$ cat src/rtl/pwm_pkg.sv
// pwm_pkg: definitions shared across the PWM blocks.
//   - gate-driver FSM state encoding (also the drv_state readback value)
//   - default dead-time counter width
//   - CSR word offset holding the dead_time / dt_enable fields
package pwm_pkg;

    // Gate-driver FSM states
    localparam logic [1:0] IDLE    = 2'd0;
    localparam logic [1:0] HIGH_ON = 2'd1;
    localparam logic [1:0] LOW_ON  = 2'd2;
    localparam logic [1:0] DEAD    = 2'd3;

    localparam int unsigned DT_WIDTH_DEF = 16;

    // CSR word holding dead_time[DT_WIDTH-1:0] and dt_enable, next to period/duty/prescaler
    localparam int unsigned CSR_ADDR_WIDTH      = 8;
    localparam logic [7:0]  CSR_DEADTIME_OFFSET = 8'h0C;

endpackage

$ cat src/rtl/pwm_deadtime.sv
// pwm_deadtime: turns the single-ended PWM core output into a complementary
// high-side / low-side gate pair, inserting a programmable dead time at every edge.
// Ports:
//   clk       - system clock, rising edge
//   reset     - synchronous active-low reset
//   enable    - gate-drive enable, 0 forces both gates inactive
//   pwm_in    - PWM core output (same clock domain)
//   dead_time - dead time in clk cycles, 0 = direct switch
//   pwm_h     - high-side drive (registered, active level H_ACTIVE)
//   pwm_l     - low-side drive (registered, active level L_ACTIVE)
//   dt_active - 1 while in DEAD (registered)
//   drv_state - current FSM state for status readback
module pwm_deadtime
    import pwm_pkg::*;
#(
    parameter int unsigned DT_WIDTH = DT_WIDTH_DEF,
    parameter logic        H_ACTIVE = 1'b1,
    parameter logic        L_ACTIVE = 1'b1
) (
    input  logic                clk,
    input  logic                reset,
    input  logic                enable,
    input  logic                pwm_in,
    input  logic [DT_WIDTH-1:0] dead_time,
    output logic                pwm_h,
    output logic                pwm_l,
    output logic                dt_active,
    output logic [1:0]          drv_state
);

    logic [1:0]          r_state;
    logic [DT_WIDTH-1:0] r_cnt;
    logic                r_target;
    logic                r_pwm_h;
    logic                r_pwm_l;
    logic                r_dt_active;

    logic [1:0]          w_state_nxt;
    logic [DT_WIDTH-1:0] w_cnt_nxt;
    logic                w_target_nxt;
    logic                w_load;
    logic                w_pwm_h_nxt;
    logic                w_pwm_l_nxt;
    logic                w_dt_active_nxt;

    // Next-state, counter and output decode
    always_comb begin
        w_state_nxt     = r_state;
        w_cnt_nxt       = r_cnt;
        w_target_nxt    = r_target;
        w_load          = 1'b0;

        if (!enable) begin
            w_state_nxt = IDLE;
        end else begin
            case (r_state)
                IDLE:    w_load = 1'b1;
                HIGH_ON: w_load = ~pwm_in;
                LOW_ON:  w_load = pwm_in;
                DEAD: begin
                    // A re-toggle restarts the full dead time, so short pulses are absorbed
                    if (pwm_in != r_target) begin
                        w_load = 1'b1;
                    end else if (r_cnt == '0) begin
                        w_state_nxt = r_target ? HIGH_ON : LOW_ON;
                    end else begin
                        w_cnt_nxt = r_cnt - DT_WIDTH'(1);
                    end
                end
                default: w_state_nxt = IDLE;
            endcase
        end

        // Common load action: latch the new target, then either dead time or direct switch
        if (w_load) begin
            w_target_nxt = pwm_in;
            if (dead_time == '0) begin
                w_state_nxt = pwm_in ? HIGH_ON : LOW_ON;
            end else begin
                w_state_nxt = DEAD;
                w_cnt_nxt   = dead_time - DT_WIDTH'(1);
            end
        end

        // Outputs follow the next state so they change on the same edge as the state
        w_pwm_h_nxt     = (w_state_nxt == HIGH_ON) ? H_ACTIVE : ~H_ACTIVE;
        w_pwm_l_nxt     = (w_state_nxt == LOW_ON)  ? L_ACTIVE : ~L_ACTIVE;
        w_dt_active_nxt = (w_state_nxt == DEAD);
    end

    // State and output registers
    always_ff @(posedge clk) begin
        if (!reset) begin
            r_state     <= IDLE;
            r_cnt       <= '0;
            r_target    <= 1'b0;
            r_pwm_h     <= ~H_ACTIVE;
            r_pwm_l     <= ~L_ACTIVE;
            r_dt_active <= 1'b0;
        end else begin
            r_state     <= w_state_nxt;
            r_cnt       <= w_cnt_nxt;
            r_target    <= w_target_nxt;
            r_pwm_h     <= w_pwm_h_nxt;
            r_pwm_l     <= w_pwm_l_nxt;
            r_dt_active <= w_dt_active_nxt;
        end
    end

    assign pwm_h     = r_pwm_h;
    assign pwm_l     = r_pwm_l;
    assign dt_active = r_dt_active;
    assign drv_state = r_state;

endmodule

$ cat config.mk
export PLATFORM = ihp-sg13g2
export DESIGN_NAME = pwm_deadtime
export DESIGN_NICKNAME = d
export VERILOG_FILES = /design/src/rtl/pwm_pkg.sv /design/src/rtl/pwm_deadtime.sv
export SDC_FILE = /design/constraint.sdc
export NUM_CORES = 1
export LEC_CHECK = 0
export ABC_AREA = 1
export BUFFER_PORTS_ARGS = -buffer_cell sg13g2_buf_2
export CAP_MARGIN = 20
export CORE_MARGIN = 35
export CORE_UTILIZATION = 50
export DETAILED_ROUTE_END_ITERATION = 8
export MAX_ROUTING_LAYER = Metal4
export PLACE_DENSITY = 0.83
export SYNTH_ARGS = -nofsm -noshare
export SYNTH_HDL_FRONTEND = slang
export SYNTH_SLANG_ARGS = --single-unit
export TNS_END_PERCENT = 20
$ cat constraint.sdc
create_clock -name clk -period 4.7 [get_ports clk]
set_clock_uncertainty 0.15 [all_clocks]
set_input_delay 0.47 -clock clk [delete_from_list [all_inputs] [get_ports clk]]
set_output_delay 0.47 -clock clk [all_outputs]
set_load 0.1 [all_outputs]
* After elaboration in Yosys (flattened, before gate mapping)
Index checks and enable logic that the tools add are counted.
** Word-level totals
- Register bits :: 22
- Input port bits :: 20
- Output and inout bits :: 5
- Word-level logic and storage cells :: 38
** Operators by class
- Add/subtract/negate cells :: 2
- Equality and inequality tests :: 7
- Mux-type cells :: 19
- Bitwise logic cells :: 1
- Reduce and logical (&&, ||, !) cells :: 3
** Operators by type and width (number)
- 16-bit 2-to-1 mux :: 6
- 16-bit logical NOT :: 2
- 16-bit by 1-bit subtractor with 16-bit output, second input constant :: 2
- 2-bit 2-to-1 mux :: 8
- 2-bit equality test, second input constant :: 4
- 2-bit by 1-bit equality test with 1-bit output, second input constant :: 2
- 1-bit 2-to-1 mux :: 4
- 1-bit case mux with 4 select lines :: 1
- 2-bit logical NOT :: 1
- 1-bit != test :: 1
- 1-bit inverter :: 1

* Logic depth before layout (Yosys ltp)
Gate-level depths: netlist of the first run.
- Depth after elaboration :: 8
- Gate-level depth with buffers :: 12
- Gate-level depth less buffers :: 12

* Worst setup path before layout of the first run
Ideal clock, no wire load.
- Path type :: input-to-reg
- From :: in dead_time[0]
- To :: reg r_cnt[1]
- Library setup time :: 0.121 ns
- Arrival :: 1.946 ns
- Data required time :: 4.429 ns
- Path slack :: 2.484 ns
- Stages on the path :: 11
- Path buffers :: 1
- Cells stage by stage :: nor2_2 > nand4_1 > nor3_2 > nand4_1 > nor3_2 > nand4_1 > nand2_2 > nand2_2 > buf_8 > o21ai_1 > nor2_1
** Between the ends
- Word-level cells in the longest chain between the ends :: 3
** RTL lines
- from (decl) :: line pwm_deadtime.sv:24 : input logic [DT_WIDTH-1:0] dead_time,
- 16-bit by 1-bit subtractor with 16-bit output / 16-bit logical NOT (equally long branches) :: line pwm_deadtime.sv:81, pwm_deadtime.sv:77
- 16-bit 2-to-1 mux * :: line pwm_deadtime.sv:77 : if (dead_time == '0) begin
- 16-bit 2-to-1 mux * :: line pwm_deadtime.sv:75 : if (w_load) begin
- to (signal assigned) :: line pwm_deadtime.sv:102 : r_cnt <= w_cnt_nxt;
- to (decl) :: line pwm_deadtime.sv:32 : logic [DT_WIDTH-1:0] r_cnt;
Every way passes the cells marked *; elsewhere a longest branch is shown, timed or not.
A chain may end at the register's enable or synchronous reset.

* Worst setup path after layout of the first run
- From :: in dead_time[0]
- To :: reg r_cnt[0]
The elaborated chain is that of the path after synthesis.

==> results of run 1 <==
==> metrics by stage <==
step	power, mW	hold slack, ns	util, %	cell area (um^2)
2_1_floorplan	0.361	0.168	-	3030
3_3_place_gp	0.380	0.185	59.4	3230
3_5_place_dp	0.382	0.200	59.4	3230
4_1_cts	0.465	0.213	60.9	3320
5_1_grt	0.482	0.237	60.9	3320
6_report	0.462	0.215	60.9	3320
==> layer usage <==
layer	part of all wire [%]	vias to the layer above	track usage (%)
Metal3	44	29	5.67
Metal1	-	818	-
Metal2	55	646	9.04
Metal4	1.4	0	0
Metal5	0	-	-
==> cells by family after synthesis <==
group | synth area share, %
AO/OA/AOI/OAI | 12.3
flip-flops | 37.4
AND/OR/NAND/NOR | 37.6
buffers and inverters | 8.88
other | 0.252
XOR/XNOR | 3.53
==> flip-flops by register name, indices dropped and copies added, names as in the netlist <==
name / flops
drv_state: 2
dt_active: 1
pwm_h: 1
pwm_l: 1
r_cnt: 16
r_target: 1
==> cell type report <==
cell class	count	area, um^2	share of cell area (%)
repair buffers	29	254	7.66
flip-flops and latches	22	1080	32.5
clock inverters	2	10.9	0.328
tie cells	22	160	4.81
inverters	36	201	6.07
multi-input cells	159	1540	46.4
clock buffers	5	72.6	2.19
==> power by group through the flow <==
stage          clock network [mW]  registers (mW)  logic (mW)
2_1_floorplan                   0           0.296      0.0651
3_3_place_gp                    0           0.285      0.0949
3_5_place_dp                    0           0.285      0.0965
4_1_cts                    0.0855           0.282      0.0969
5_1_grt                    0.0919           0.284       0.107
6_report                   0.0827           0.282      0.0970
==> cell usage in the layout (no fill, tap or decap), drive strengths merged <==
cell	instances
dfrbpq	22
nand3	7
nor2	34
nor3	18
nor4	1
a22oi	7
buf	34
nand3b	1
nand4	5
nand2b	10
and2	1
xnor2	6
nor2b	10
o21ai	18
xor2	1
tiehi	22
nand2	28
a21o	2
a21oi	10
inv	38
==> worst reg2reg max path, stage by stage, from the launching register on <==
cell and delay [ns]:
dfrbpq_1 0.20, nor3_1 0.16, nand2b_1 0.13, nor2_1 0.15
nand3b_1 0.17, nor2_1 0.11, nand2b_1 0.13, inv_1 0.12
nand2_1 0.07, o21ai_1 0.14, nor2b_2 0.15, inv_1 0.04
nor3_1 0.07
==> worst max path at each step <==
stage          slack (ns)    startpoint  cells past startpoint        to
4_1_cts              2.25  dead_time[0]                     13  r_cnt[0]
5_1_grt              2.03  dead_time[0]                     13  r_cnt[0]
3_5_place_dp         2.05  dead_time[0]                     13  r_cnt[0]
3_3_place_gp         2.17  dead_time[0]                     13  r_cnt[0]
2_1_floorplan        2.48  dead_time[0]                     11  r_cnt[1]
6_report             2.24  dead_time[0]                     13  r_cnt[0]
==> metrics.md, run 1 <==
| Metric | Value |
|---|---|
| Crit path top cell by count | `nand4_1` |
| Gpl congestion | `0.598` |
| Reg2reg setup slack | `2.78 ns` |
| Placed Instances | `268` |
| Root buf cell | `buf_4` |
| Fmax | `around 0.41 GHz` |
| Reg power frac | `61.1%` |
| FF-to-FF End | `pwm_h` |
| Cts hold-fix bufs | `0` |
| CTS tree | `built` |
| Synth-to-layout area growth | `15.1%` |
| Die Wd | `146 um` |
| Post-synthesis sequential area ratio | `37.4%` |
| Fin. Hold Viols | `0` |
| Post-synthesis cell count | `221` |
| Synth area leader | `dfrbpq_1` |
| Clock share of power | `17.9%` |
| Synth Cell Area | `2880 um^2` |
| Post-route clock period utilization | `52.3%` |
| Fin crit period | `~2.5 ns` |
| Metal3 WL | `2410 um` |
| Chip Height | `approximately 150 um` |
| Worst vdd ir | `approximately 0.0030 V` |
| Largest net degree at the start of global routing | `9` |
| Power per cell area | `139 nW/um^2` |
| Fin worst setup slack | `2.24 ns` |
| # rows | `19` |
| 1st-iter DRT viols | `between 90 and 100` |
| First-pass GRT wire length | `8960 um` |
| Tap Cells | `0` |
| Hold Path Sink | `r_target` |
| Slowest stage delay, CP | `0.28 ns` |
| # clock sinks | `22` |
| Crit Path Class | `input port to flop` |
| Tot GR Track Use | `4.97%` |
| Outcome | `complete, no violations` |
| CP required | `4.61 ns` |
| CP max stage cell | `nand4_1` |
| CP max FO | `8` |
| DRT Metal2 WL | `between 3000 and 4000 um` |
| Switch share | `23.9%` |
| Antenna violations before repair | `0` |
| Family with the most delay on the worst path | `simple AND/OR/NAND/NOR gates` |
| Max-fanout violation count | `0` |
| Hold Startpoint | `r_target` |
| Post_cts resized | `0` |
| Share of cells above drive strength 1 | `between 20% and 30%` |
| Leak pwr | `about 140 nW` |
| Core footprint | `between 5000 and 6000 um^2` |
| P_sw | `0.111 mW` |
| Die area | `around 21,000 um^2` |
| Final wirelength | `5500 um` |
| Crit end category | `flop` |
| Synth top area share | `roughly 37%` |
| Post-CTS Setup Bufs | `0` |
| Main flop type after synthesis | `dfrbpq_1` |
| Hold path depth | `2` |
| Port Buffer Count | `24` |
| Max transition margin | `about 86%` |
| Via density | `5.43` |
| Final ANT Viol Nets | `0` |
| Reg clk slew, reported paths | `0.04 ns` |
| Vias post-DR | `approximately 1,500` |
| Max-slew violation count | `0` |
| Fillers | `323` |
| Internal power | `0.351 mW` |
| Vias in the first global route | `1,554` |
| Cell with the most instances after synthesis | `inv_1` |
| Num CTS Buffers | `5` |
| Place WS | `around 2.1 ns` |
| MaxCap Viol Count | `0` |
| Synth top area cells | `dfrbpq_1 37%, inv_1 6.6%, nand2_1 6.5%` |
| Clock Path Buffers | `2` |
| RSZ-0062 raised after global routing | `false` |
| Worst Hold Class | `flop to flop` |
| Crit-path cells | `buf_2 > nor2_2 > nand4_1 > nor3_2 > nand4_1 > nor3_2 > nand4_1 > nand2_2 > nand2_2 > inv_4 > buf_1 > nand2b_1 > a21oi_1` |
| Metal4 Wirelength | `about 78 um` |
| HPWL after DPL | `4580 um` |
| Top Ports | `25` |
| Initial Util | `a little over half` |
| WP buf/inv | `3` |
| Slew of the pin with the lowest slew margin | `~0.35 ns` |
| Ant diodes | `0` |
| Yosys warnings | `1` |
| DR WL/cell | `20.0 um` |
| Post-Syn Area per Cell | `13.0 um^2` |
| Worst skew pair latency | `0.19 ns` |
| Layout Cells excl Fill | `275` |
| H-Tree Depth | `2` |
| Final setup fails | `0` |
| Crit path DAT | `2.37 ns` |
| Gr ovfl total | `0` |
| Layout Nets | `approximately 300` |
| Cell count of the worst reg-to-reg path | `12` |
| Crit path launch type | `input port` |
| # DRC | `0` |
| Worst r2r src | `r_cnt[1]` |
| Commonest cells post-synth | `35 x inv_1, 26 x nand2_1, 25 x nor2_1` |
| Flops & latches, synth | `22` |
| Synth unique cells | `26` |
| TNS Setup | `0 ns` |
| Initial DRT Pass Iterations | `5` |
| Logic pwr share | `21.0%` |
Note: power is estimated with default switching activity, not from simulation.
==> inputs of run 2 (changes only) <==
Settings changed: ABC_AREA 1 to 0, PLACE_DENSITY 0.83 to 0.82.
Clock period 4.7 ns to 2.4 ns, I/O delays scaled along.
==> metrics.md, run 2 <==
| Metric | Value |
|---|---|
| Slew of the pin with the lowest slew margin | `0.378 ns (was 0.347 ns)` |
| Die area | `21,500 um^2 (was 21,300 um^2)` |
| Fin crit period | `1.57 ns` |
| Logic pwr share | `16.9% (was 21.0%)` |
| Synth Cell Area | `2940 um^2 (was 2880 um^2)` |
| Die Wd | `147 um (was 146 um)` |
| DR WL/cell | `25.8 um (was 20.0 um)` |
| Chip Height | `147 um (was 146 um)` |
| Final setup fails | `0 (unchanged)` |
| Root buf cell | `buf_4 (unchanged)` |
| Post-synthesis sequential area ratio | `36.7% (was 37.4%)` |
| MaxCap Viol Count | `0 (unchanged)` |
| Synth top area share | `36.7% (was 37.4%)` |
| Via density | `6.48 (was 5.43)` |
| Post-synthesis cell count | `198 (was 221)` |
| Max transition margin | `84.9% (was 86.2%)` |
| CTS tree | `built (unchanged)` |
| Crit path launch type | `flop (was input port)` |
| Power per cell area | `258 nW/um^2 (was 139 nW/um^2)` |
| Post-Syn Area per Cell | `14.8 um^2 (was 13.0 um^2)` |
| Post_cts resized | `0 (unchanged)` |
| H-Tree Depth | `2 (unchanged)` |
| Tot GR Track Use | `5.49% (was 4.97%)` |
| Worst Hold Class | `input port to flop (was flop to flop)` |
| Main flop type after synthesis | `dfrbpq_1 (unchanged)` |
| Most common cell after layout, fill and taps aside | `buf_2 (was inv_1)` |
| Outcome | `complete, no violations (unchanged)` |
| # clock sinks | `22 (unchanged)` |
| Internal power | `0.662 mW (was 0.351 mW)` |
| Num CTS Buffers | `5 (unchanged)` |
| Fillers | `321 (was 323)` |
| Crit Path Class | `flop to flop (was input port to flop)` |
| P_sw | `0.195 mW (was 0.111 mW)` |
| Vias post-DR | `1,606 (was 1,493)` |
| RSZ-0062 raised after global routing | `false (unchanged)` |
| DRT Metal2 WL | `3140 um (was 3020 um)` |
| First-pass GRT wire length | `10,000 um (was 8960 um)` |
| Clock share of power | `19.1% (was 17.9%)` |
| Reg clk slew, reported paths | `0.04 ns (about the same)` |
| Metal3 WL | `3010 um (was 2410 um)` |
| Core footprint | `5480 um^2 (was 5450 um^2)` |
| Final wirelength | `6390 um (was 5500 um)` |
| Ant diodes | `0 (unchanged)` |
| Cts hold-fix bufs | `0 (unchanged)` |
| Layout Nets | `268 (was 295)` |
| Switch share | `22.8% (was 23.9%)` |
| Synth top area cells | `dfrbpq_1 37%, a221oi_1 7.4%, a21oi_1 3.7% (was dfrbpq_1 37%, inv_1 6.6%, nand2_1 6.5%)` |
| Final ANT Viol Nets | `0 (unchanged)` |
| Yosys warnings | `1 (unchanged)` |
| # DRC | `0 (unchanged)` |
| Vias in the first global route | `1,610 (was 1,554)` |
| Final Power | `0.858 mW (was 0.462 mW)` |
| Post-route clock period utilization | `65.3%` |
| Tap Cells | `0 (unchanged)` |
| Commonest cells post-synth | `22 x dfrbpq_1, 15 x a221oi_1, 14 x nor2_1 (was 35 x inv_1, 26 x nand2_1, 25 x nor2_1)` |
| Cell with the most instances after synthesis | `dfrbpq_1 (was inv_1)` |
| Top Ports | `25 (unchanged)` |
| Crit end category | `flop (unchanged)` |
| Worst skew pair latency | `0.20 ns (was 0.19 ns)` |
| # rows | `19 (unchanged)` |
| TNS Setup | `0 ns (unchanged)` |
| Synth-to-layout area growth | `13.3% (was 15.1%)` |
| Leak pwr | `143 nW (was 142 nW)` |
| Top sig layer | `Metal4 (unchanged)` |
| Crit path DAT | `1.50 ns (was 2.37 ns)` |
| Largest net degree at the start of global routing | `9 (unchanged)` |
| Gr ovfl total | `0 (unchanged)` |
| Fmax | `about 0.64 GHz` |
| Most frequent cells in the layout | `24 x buf_2, 22 x dfrbpq_1, 22 x tiehi (was 37 x inv_1, 26 x nand2_1, 25 x nor2_1)` |
| Post-CTS Setup Bufs | `0 (unchanged)` |
| CP required | `2.33 ns (was 4.61 ns)` |
| Synth area leader | `dfrbpq_1 (unchanged)` |
| Gpl congestion | `0.641 (was 0.598)` |
| Reg power frac | `63.9% (was 61.1%)` |
| Initial Util | `53.6% (was 52.9%)` |
| 1st-iter DRT viols | `57 (was 94)` |
| Share of cells above drive strength 1 | `14.9% (was 21.1%)` |
| CP max FO | `8 (unchanged)` |
| HPWL after DPL | `5070 um (was 4580 um)` |
| Metal4 Wirelength | `249 um (was 78 um)` |
| Max-slew violation count | `0 (unchanged)` |
| Flops & latches, synth | `22 (unchanged)` |
| Initial DRT Pass Iterations | `4 (was 5)` |
| Worst vdd ir | `0.00152 V (was 0.00297 V)` |
| Fin. Hold Viols | `0 (unchanged)` |
| Max-fanout violation count | `0 (unchanged)` |
| Synth unique cells | `34 (was 26)` |
| Clock Path Buffers | `2 (unchanged)` |
| Largest reg by FF count | `r_cnt (unchanged)` |
| Largest register FFs | `16 (unchanged)` |
| Port Buffer Count | `24 (unchanged)` |
| Antenna violations before repair | `0 (unchanged)` |
[run 2: routing by layer]
metal   track usage (%)  vias up
Metal2             9.58      716
Metal4                0        0
Metal5                -        -
Metal1                -      837
Metal3             6.61       53
[run 2: worst paths after layout]
check	from	to	slack [ns]	cells after the start
max	r_cnt[9]	r_cnt[3]	0.83	5
min reg2reg	r_cnt[15]	r_cnt[15]	0.17	2
max reg2reg	r_cnt[9]	r_cnt[3]	0.83	5
min	dead_time[15]	r_cnt[15]	0.07	3
[run 2: per-stage QoR]
step           util (%)  hold WS [ns]  std cells  setup WS (ns)  area (um^2)
2_1_floorplan         -         0.140        219          0.806         3090
3_3_place_gp       59.2         0.158        241          0.769         3250
3_5_place_dp       59.2         0.158        241          0.705         3250
4_1_cts            60.7        0.0637        248          0.839         3330
5_1_grt            60.7        0.0629        248          0.733         3330
6_report           60.7        0.0667        248          0.833         3330
[run 2: power groups by stage]
stage	logic (mW)	clock network, mW	registers, mW
CTS	0.144	0.168	0.548
global placement	0.140	0	0.553
floorplan	0.0876	0	0.564
global route	0.159	0.182	0.550
detailed placement	0.143	0	0.554
finish	0.145	0.164	0.548
[run 2: logic make-up (layout without fill, tap and decap cells)]
| family | after synthesis | in the layout | synth area share, % |
|---|---|---|---|
| compound gates | 43 | 43 | 16.7 |
| other cells | 1 | 22 | 0.247 |
| xor+xnor | 10 | 10 | 4.94 |
| flops | 22 | 22 | 36.7 |
| mux | 2 | 2 | 1.24 |
| buf+inv | 21 | 50 | 6.05 |
| simple gates | 99 | 99 | 34.2 |
[run 2: critical path, cell delays in order (launching register included)]
cell and delay [ns]:
dfrbpq_1 0.21, or3_1 0.21, nor4_2 0.36, nand2_2 0.26, a221oi_1 0.20, nor3_1 0.07
[run 2: area by class of cell]
class                           instances  area [um^2]  share of cell area [%]
Multi-Input combinational cell        154         1670                    50.3
Sequential cell                        22         1080                    32.4
Timing Repair Buffer                   31          269                    8.07
Tie cell                               22          160                    4.80
Clock buffer                            5         72.6                    2.18
Inverter                               12         65.3                    1.96
Clock inverter                          2         10.9                   0.327
==> inputs of run 3 (changes only) <==
Settings changed: PLACE_DENSITY 0.82 to 0.85.
Clock period 2.4 ns to 1.35 ns, I/O delays scaled along.
==> metrics.md, run 3 (synthesis gave the netlist of run 2 again) <==
| Metric | Value |
|---|---|
| Cell count of the worst reg-to-reg path | `8 (was 5)` |
| Vias post-DR | `1,729 (was 1,606)` |
| Outcome | `complete, but fails checks (was complete, no violations)` |
| Die Wd | `147 um (unchanged)` |
| H-Tree Depth | `2 (unchanged)` |
| MaxCap Viol Count | `0 (unchanged)` |
| Final setup fails | `4 (was 0)` |
| Fmax | `0.729 GHz (was 0.638 GHz)` |
| Via density | `5.86 (was 6.48)` |
| Gr ovfl total | `0 (unchanged)` |
| Hold Path Sink | `r_target (was r_cnt[15])` |
| Worst skew pair latency | `0.19 ns (was 0.20 ns)` |
| Layout Cells excl Fill | `295 (was 248)` |
| CTS tree | `built (unchanged)` |
| RSZ-0062 raised after global routing | `true (was false)` |
| Max-fanout violation count | `0 (unchanged)` |
| CP required | `1.26 ns (was 2.33 ns)` |
| Reg2reg setup slack | `-0.02 ns (was 0.83 ns)` |
| Max-slew violation count | `0 (unchanged)` |
| Gpl congestion | `0.638 (was 0.641)` |
| Largest net degree at the start of global routing | `9 (unchanged)` |
| Hold path depth | `3 (unchanged)` |
| FF-to-FF End | `pwm_l (was r_cnt[3])` |
| # rows | `19 (unchanged)` |
| Crit path launch type | `flop (unchanged)` |
| Most frequent cells in the layout | `37 x buf_1, 35 x buf_2, 22 x tiehi (was 24 x buf_2, 22 x dfrbpq_1, 22 x tiehi)` |
| Initial DRT Pass Iterations | `4 (unchanged)` |
| Top Ports | `25 (unchanged)` |
| Most common cell after layout, fill and taps aside | `buf_1 (was buf_2)` |
| Port Buffer Count | `24 (unchanged)` |
| Crit path DAT | `1.28 ns (was 1.50 ns)` |
| Fin crit period | `1.37 ns (was 1.57 ns)` |
| Final Core Density | `69.2% (was 60.7%)` |
| Core footprint | `5480 um^2 (unchanged)` |
| Register area | `1080 um^2 (about the same)` |
| Power per cell area | `417 nW/um^2 (was 258 nW/um^2)` |
| Reg clk slew, reported paths | `0.04 ns (about the same)` |
| Fillers | `272 (was 321)` |
| Chip Height | `147 um (unchanged)` |
| CP max FO | `6 (was 8)` |
| Layout Nets | `314 (was 268)` |
| HPWL after DPL | `5190 um (was 5070 um)` |
| Vias in the first global route | `1,715 (was 1,610)` |
| Die area | `21,500 um^2 (unchanged)` |
| Tot GR Track Use | `5.42% (was 5.49%)` |
| Slew of the pin with the lowest slew margin | `0.265 ns (was 0.378 ns)` |
| 1st-iter DRT viols | `103 (was 57)` |
| Post-route clock period utilization | `102% (was 65.3%)` |
| Final ANT Viol Nets | `0 (unchanged)` |
| Largest register FFs | `16 (unchanged)` |
| DRT Metal2 WL | `3370 um (was 3140 um)` |
| Crit Path Class | `flop to flop (unchanged)` |
| Initial Util | `53.6% (unchanged)` |
| Ant diodes | `0 (unchanged)` |
| Hold Startpoint | `pwm_in (was dead_time[15])` |
| Crit end category | `flop (unchanged)` |
| DR WL/cell | `21.9 um (was 25.8 um)` |
| Synth-to-layout area growth | `29.2% (was 13.3%)` |
| Num CTS Buffers | `5 (unchanged)` |
| # clock sinks | `22 (unchanged)` |
| Final Power | `1.58 mW (was 0.858 mW)` |
| Multi-input logic area | `1710 um^2 (was 1670 um^2)` |
| First-pass GRT wire length | `10,100 um (was 10,000 um)` |
| Tap Cells | `0 (unchanged)` |
| Fin worst setup slack | `-0.0222 ns (was 0.833 ns)` |
| Metal4 Wirelength | `105 um (was 249 um)` |
| Leak pwr | `126 nW (was 143 nW)` |
| Metal3 WL | `2980 um (was 3010 um)` |
| Worst Hold Class | `input port to flop (unchanged)` |
| Max transition margin | `89.4% (was 84.9%)` |
| Worst vdd ir | `0.00248 V (was 0.00152 V)` |
| Clock Path Buffers | `2 (unchanged)` |
| Antenna violations before repair | `0 (unchanged)` |
| Largest reg by FF count | `r_cnt (unchanged)` |
| # DRC | `0 (unchanged)` |
| Worst r2r src | `r_cnt[3] (was r_cnt[9])` |
| Placed Instances | `278 (was 241)` |
| Failing checks | `negative setup slack` |
| Root buf cell | `buf_4 (unchanged)` |
| Share of cells above drive strength 1 | `20.7% (was 14.9%)` |
| Final wirelength | `6460 um (was 6390 um)` |
| Fin. Hold Viols | `0 (unchanged)` |
run 3: cell count changes in the layout (fill, tap and decap cells not counted), moves of 2 or more:
cell and change:
dfrbpq_2 +3, buf_2 +11, buf_1 +30, dlygate4sd3_1 +2
dfrbpq_1 -3, nor3_2 +2, nor3_1 -2, buf_4 +2
buf_8 +2
run 3: worst max path at each step:
stage	slack [ns]	from	endpoint
6_report	-0.02	r_cnt[3]	pwm_l
5_1_grt	-0.08	r_cnt[3]	pwm_l
4_1_cts	-0.02	r_cnt[1]	r_cnt[9]
3_5_place_dp	-0.13	dead_time[0]	r_cnt[12]
3_3_place_gp	-0.08	dead_time[0]	r_cnt[12]
2_1_floorplan	-0.05	drv_state[0]	r_cnt[13]
run 3: through the flow:
stage          hold slack [ns]  setup slack, ns  setup TNS (ns)  instance area, um^2
6_report                0.0252          -0.0222         -0.0496                 3800
5_1_grt                 0.0235          -0.0845          -0.815                 3800
4_1_cts                 0.0173          -0.0170         -0.0455                 3680
3_5_place_dp             0.162           -0.128           -1.53                 3530
3_3_place_gp             0.161          -0.0790          -0.721                 3530
2_1_floorplan           0.0716          -0.0462         -0.0649                 3090
run 3: critical path, stage by stage (launching register included):
cell      delay (ns)
dfrbpq_1        0.18
buf_2           0.09
or3_1           0.15
nor4_2          0.14
buf_2           0.15
nand2_2         0.10
buf_2           0.10
a21o_1          0.12
nor3_2          0.06
run 3: where the power goes:
group	switching, mW	internal, mW
sequential	0.0241	0.943
combinational	0.188	0.134
clock	0.143	0.149
total	0.355	1.23
run 3: what timing repair did:
item	CTS	global route
resized for setup	4	12
setup buffers	1	6
setup endpoints to repair	13	19
hold endpoints to repair	1	0
pin swaps	2	8
hold buffers	2	0
cloned	0	0
run 3: layout make-up:
type / count / area share [%]
inverters: 12 / 1.72
tie cells: 22 / 4.21
flip-flops and latches: 22 / 28.5
repair buffers: 77 / 18.1
clock inverters: 2 / 0.287
multi-input cells: 154 / 45.0
clock buffers: 6 / 2.10
run 3: per-layer routing:
| metal | part of all wire, % | track usage, % |
|---|---|---|
| Metal2 | 52 | 9.23 |
| Metal3 | 46 | 6.71 |
| Metal4 | 1.6 | 0 |
| Metal5 | 0 | - |
